$ cat config.mk
export PLATFORM = asap7
export DESIGN_NAME = reg_file_wb
export DESIGN_NICKNAME = d
export VERILOG_FILES = /design/src/rtl/reg_file_wb.sv
export SDC_FILE = /design/constraint.sdc
export NUM_CORES = 2
export LEC_CHECK = 0
export ABC_AREA = 1
export BUFFER_PORTS_ARGS = -buffer_cell BUFx2_ASAP7_75t_R
export CORE_UTILIZATION = 69
export CORNER = TC
export CTS_BUF_LIST = BUFx4_ASAP7_75t_R BUFx8_ASAP7_75t_R
export DETAILED_ROUTE_END_ITERATION = 10
export GPL_TIMING_DRIVEN = 1
export HOLD_SLACK_MARGIN = 3.0
export PLACE_DENSITY = 0.95
export SLEW_MARGIN = 20
export SYNTH_ARGS = -nofsm -noshare
export SYNTH_HDL_FRONTEND = slang
export SYNTH_SLANG_ARGS = --single-unit
$ cat constraint.sdc
# times in ps, capacitances in fF
create_clock -name CLK -period 834 [get_ports CLK]
set_clock_uncertainty 15 [all_clocks]
set_input_delay 166.8 -clock CLK [delete_from_list [all_inputs] [get_ports CLK]]
set_output_delay 166.8 -clock CLK [all_outputs]
set_load 0.5 [all_outputs]
$ cat src/rtl/reg_file_wb.sv
// Writeback stage plus 32-entry register file: selects and extends the result,
// writes it back, and serves two decode-stage reads with write-first bypass.
module reg_file_wb #(
    parameter int ADDRESS_WIDTH = 5,
    parameter int DATA_WIDTH    = 32,
    parameter int FUNCT3_WIDTH  = 3
) (
    input  logic                     CLK,
    input  logic                     RST,
    input  logic                     RegWriteW,
    input  logic [1:0]               ResultSrcW,
    input  logic [DATA_WIDTH-1:0]    ALUResultW,
    input  logic [DATA_WIDTH-1:0]    ReadDataW,
    input  logic [ADDRESS_WIDTH-1:0] RdW,
    input  logic [DATA_WIDTH-1:0]    PCPlus4W,
    input  logic [FUNCT3_WIDTH-1:0]  funct3W,
    input  logic [ADDRESS_WIDTH-1:0] A1,
    input  logic [ADDRESS_WIDTH-1:0] A2,
    output logic [DATA_WIDTH-1:0]    RD1,
    output logic [DATA_WIDTH-1:0]    RD2,
    output logic [DATA_WIDTH-1:0]    ResultW,
    output logic [DATA_WIDTH-1:0]    a0,
    output logic [31:0]              WriteCount
);

    localparam int NREGS = 1 << ADDRESS_WIDTH;
    localparam logic [FUNCT3_WIDTH-1:0] F3_LB  = FUNCT3_WIDTH'(0);
    localparam logic [FUNCT3_WIDTH-1:0] F3_LH  = FUNCT3_WIDTH'(1);
    localparam logic [FUNCT3_WIDTH-1:0] F3_LBU = FUNCT3_WIDTH'(4);
    localparam logic [FUNCT3_WIDTH-1:0] F3_LHU = FUNCT3_WIDTH'(5);

    logic [DATA_WIDTH-1:0] r_regs [NREGS];
    logic [31:0]           r_write_count;
    logic [DATA_WIDTH-1:0] w_load_data;
    logic [DATA_WIDTH-1:0] w_result;
    logic                  w_wr_en;

    // Lane select and extension of the aligned memory word; halfwords ignore addr[0].
    function automatic logic [DATA_WIDTH-1:0] load_extract(
        input logic [DATA_WIDTH-1:0]   word,
        input logic [1:0]              addr,
        input logic [FUNCT3_WIDTH-1:0] f3
    );
        logic [7:0]  b;
        logic [15:0] h;
        case (addr)
            2'd0:    b = word[7:0];
            2'd1:    b = word[15:8];
            2'd2:    b = word[23:16];
            default: b = word[31:24];
        endcase
        h = addr[1] ? word[31:16] : word[15:0];
        case (f3)
            F3_LB:   load_extract = {{(DATA_WIDTH-8){b[7]}}, b};
            F3_LH:   load_extract = {{(DATA_WIDTH-16){h[15]}}, h};
            F3_LBU:  load_extract = {{(DATA_WIDTH-8){1'b0}}, b};
            F3_LHU:  load_extract = {{(DATA_WIDTH-16){1'b0}}, h};
            default: load_extract = word;
        endcase
    endfunction

    always_comb begin
        w_load_data = load_extract(ReadDataW, ALUResultW[1:0], funct3W);
        w_result    = ALUResultW;
        case (ResultSrcW)
            2'b01:   w_result = w_load_data;
            2'b10:   w_result = PCPlus4W;
            default: w_result = ALUResultW;
        endcase
    end

    // Reset suppresses both the write and the bypass in the same cycle.
    assign w_wr_en = RegWriteW && (RdW != '0) && !RST;

    always_ff @(posedge CLK) begin
        if (RST) begin
            for (int i = 0; i < NREGS; i++) begin
                r_regs[i] <= '0;
            end
            r_write_count <= '0;
        end else if (w_wr_en) begin
            r_regs[RdW]   <= w_result;
            r_write_count <= r_write_count + 32'd1;
        end
    end

    always_comb begin
        RD1 = r_regs[A1];
        RD2 = r_regs[A2];
        if (A1 == '0) begin
            RD1 = '0;
        end else if (w_wr_en && (A1 == RdW)) begin
            RD1 = w_result;
        end
        if (A2 == '0) begin
            RD2 = '0;
        end else if (w_wr_en && (A2 == RdW)) begin
            RD2 = w_result;
        end
    end

    assign ResultW    = w_result;
    assign a0         = r_regs[10];
    assign WriteCount = r_write_count;

endmodule

==> results by group <==
Status
  • Status: complete, but fails checks
  • Violated checks: setup timing

Drt
  • Max Used Layer: M6
  • Wl on M2: 6384 microns
  • Post-route DRC: 0
  • M3 wire len: 12000 microns
  • Drt first pass iters: 8
  • Vias per cell: 10.29
  • Drt total wl: 25270 microns
  • Via Count: 69090
  • M4 WL: 5337 microns
  • Final ANT Viol Nets: 0
  • Routed len/inst: 3.764 microns
  • 1st-iter DRT viols: 1813

Min path
  • Hold path depth: 1
  • HP Start: r_regs[10][6]$_SDFFCE_PN0P_
  • HP Class: reg -> reg

Yosys
  • Yosys warns: 1
  • Sequential cell area fraction in the yosys report: 34.78%
  • Synth cell types: 41
  • Largest cells by area after synthesis: DFFHQNx1 (35%), OAI22x1 (13%), AO21x1 (10%)
  • Synthesized net count: 6553
  • Yosys top cell area share: 34.78%
  • Syn avg cell area: 0.1334 sq um
  • Main synth FF type: DFFHQNx1
  • Gate Count Post-Synth: 6434
  • Mapped Area: 858.6 sq um
  • Flops & latches, synth: 1024
  • Area leader, netlist: DFFHQNx1
  • FFs w/ async S/R, synth: 0%

Timing
  • RSZ-0062 raised after global routing: false
  • Final hold violations: 0
  • Min Tclk post-route: 842.1 ps
  • Max Fclk: 1187 MHz
  • Relative max-transition margin: 6.152%
  • Hold_ws: 38.87 ps
  • Pins Over Slew Limit: 0
  • Final setup violating endpoints: 8
  • Worst Tran Pin Value: 300.3 ps
  • Final Cycle Share: 101.0%
  • Worst setup margin: -8.110 ps

Floorplan
  • Total Die Area: 1389 sq um
  • Initial cell density of the core: 69.48%
  • Core area: 1236 sq um
  • Die Width: 37.28 microns
  • I/O Pins: 279
  • Core Rows: 130
  • Die height: 37.28 microns

CTS
  • Clk sink count: 1024
  • CTS Buf Count: 114
  • H-tree Lvls: 3
  • CTS Root Cell: BUFx8
  • Later-pin clock latency in the skew report: 104 ps
  • Worst-path clk slew: 16 ps
  • Max Buffers Root-to-Sink: 3
  • CTS tree: done

Final layout
  • Final Cell Area: 881.9 sq um
  • Util after Layout: 71.36%
  • Final nets: 6417
  • # diodes: 0
  • Commonest non-fill, non-tap cell in the layout: DFFHQNx1
  • Fillers: 5230
  • Layout cell share with drive strength beyond 1: 19.51%
  • Most frequent cells in the layout: DFFHQNx1 (1024), AO21x1 (1022), OAI22x1 (774)
  • Area Overhead vs Synth: 2.714%

Place
  • Post-detail-place hpwl: 15600 microns
  • Final GP Congestion: 0.6378
  • Dpl cell area: 847.7 sq um
  • Port Buffers: 278
  • Place WS: 40.71 ps

Worst setup path
  • Crit path required time: 652 ps
  • Worst R2R Start: WriteCount[10]$_SDFFE_PP0P_
  • CP max stage cell: BUFx24
  • Worst Path Buf+Inv: 5
  • WS Path Type: in -> out
  • Cell breakdown of the critical path: BUFx8, INVx5, BUFx24, BUFx24, AO21x1, AO21x1, AOI21x1, OAI21x1, AOI21x1, OAI21x1, OAI21x1, BUFx2
  • Crit. End Element: output pin
  • Crit-path most repeated cell: OAI21x1
  • Reg2Reg Depth: 10
  • Worst-path fanout max: 69
  • Critical path depth: 12
  • CP delay by family, top: buffers and inverters
  • Crit start category: input pin
  • WP data arrival: 660 ps
  • CP startpoint: A2[0]
  • Crit-path max cell delay: 59 ps

Power
  • P_leak: 733.8 nW
  • Pwr dens: 3802 nW/um^2
  • Worst VDD drop: 1.757 mV

GRT
  • Pin count of the biggest net entering global routing: 193
  • First-pass GRT wire length: 36480 microns
  • Vias in the first global route: 61150
  • Gr ovfl total: 0
  • Gr usage total: 20.90%

Flow run
  • MaxCap Viol Count: 0
[timing repair]
action,in CTS,in global routing
hold buffers,0,0
setup buffers,0,0
gates resized for setup,0,1
setup endpoints to repair,0,14
[final cells by class]
class / count / area (sq um) / area share, %
inverters: 418 / 19.96 / 2.263
flip-flops and latches: 1024 / 298.6 / 33.86
well taps: 326 / 9.506 / 1.078
repair buffers: 430 / 39.45 / 4.474
clock buffers: 196 / 31.52 / 3.574
multi-input cells: 4310 / 482.1 / 54.66
clock inverters: 8 / 0.7873 / 0.08927
[metrics by stage]
stage | TNS, ps | cells | power [mW]
after floorplan | 0 | 6434 | 2.042
after global routing | 0 | 6712 | 3.390
after detailed placement | 0 | 6502 | 2.130
after CTS | 0 | 6706 | 3.316
final | -38.64 | 6712 | 3.353
after global placement | 0 | 6502 | 2.124
[kinds of logic after synthesis]
| kind of cell | after synthesis | synth area share [%] |
|---|---|---|
| buf+inv | 1100 | 9.076 |
| compound gates | 3553 | 47.81 |
| simple gates | 745 | 8.115 |
| xor+xnor | 12 | 0.2258 |
| flops | 1024 | 34.78 |
[sequential cells by signal, summed over array words and instances, names as in the netlist]
| name | flops |
|---|---|
| WriteCount | 32 |
| r_regs | 992 |
[power breakdown]
| group | internal [mW] | switching, mW | total [mW] |
|---|---|---|---|
| logic | 0.212 | 0.404 | 0.616 |
| clock network | 0.719 | 0.532 | 1.25 |
| registers | 1.47 | 0.0105 | 1.49 |
| total | 2.41 | 0.947 | 3.35 |
[final timing paths]
| check | to | slack, ps |
|---|---|---|
| setup / recovery | RD2[26] | -8 |
| hold reg to reg | r_regs[10][6]$_SDFFCE_PN0P_ | 39 |
| hold / removal | r_regs[10][6]$_SDFFCE_PN0P_ | 39 |
| setup reg to reg | WriteCount[25]$_SDFFE_PP0P_ | 493 |
[synth_stat cells (65+ instances only)]
master and count:
DFFHQNx1 1024, NAND2x1 228, OAI21x1 431, AOI22x1 132
INVx1 354, AND3x1 223, AO22x1 324, OA21x2 419
AO21x1 1022, BUFx3 65, BUFx2 543, NOR2x1 108
AOI21x1 419, OAI22x1 774, OR3x1 67
[per-layer routing]
metal  track usage, %  up-vias
M1                  -    23170
M2              45.61    35780
M3              41.75     8893
M4              7.714     1205
M5              7.269       52
M6             0.2927        0
M7                  0        -
No activity file was read; power rests on OpenSTA's default activity.
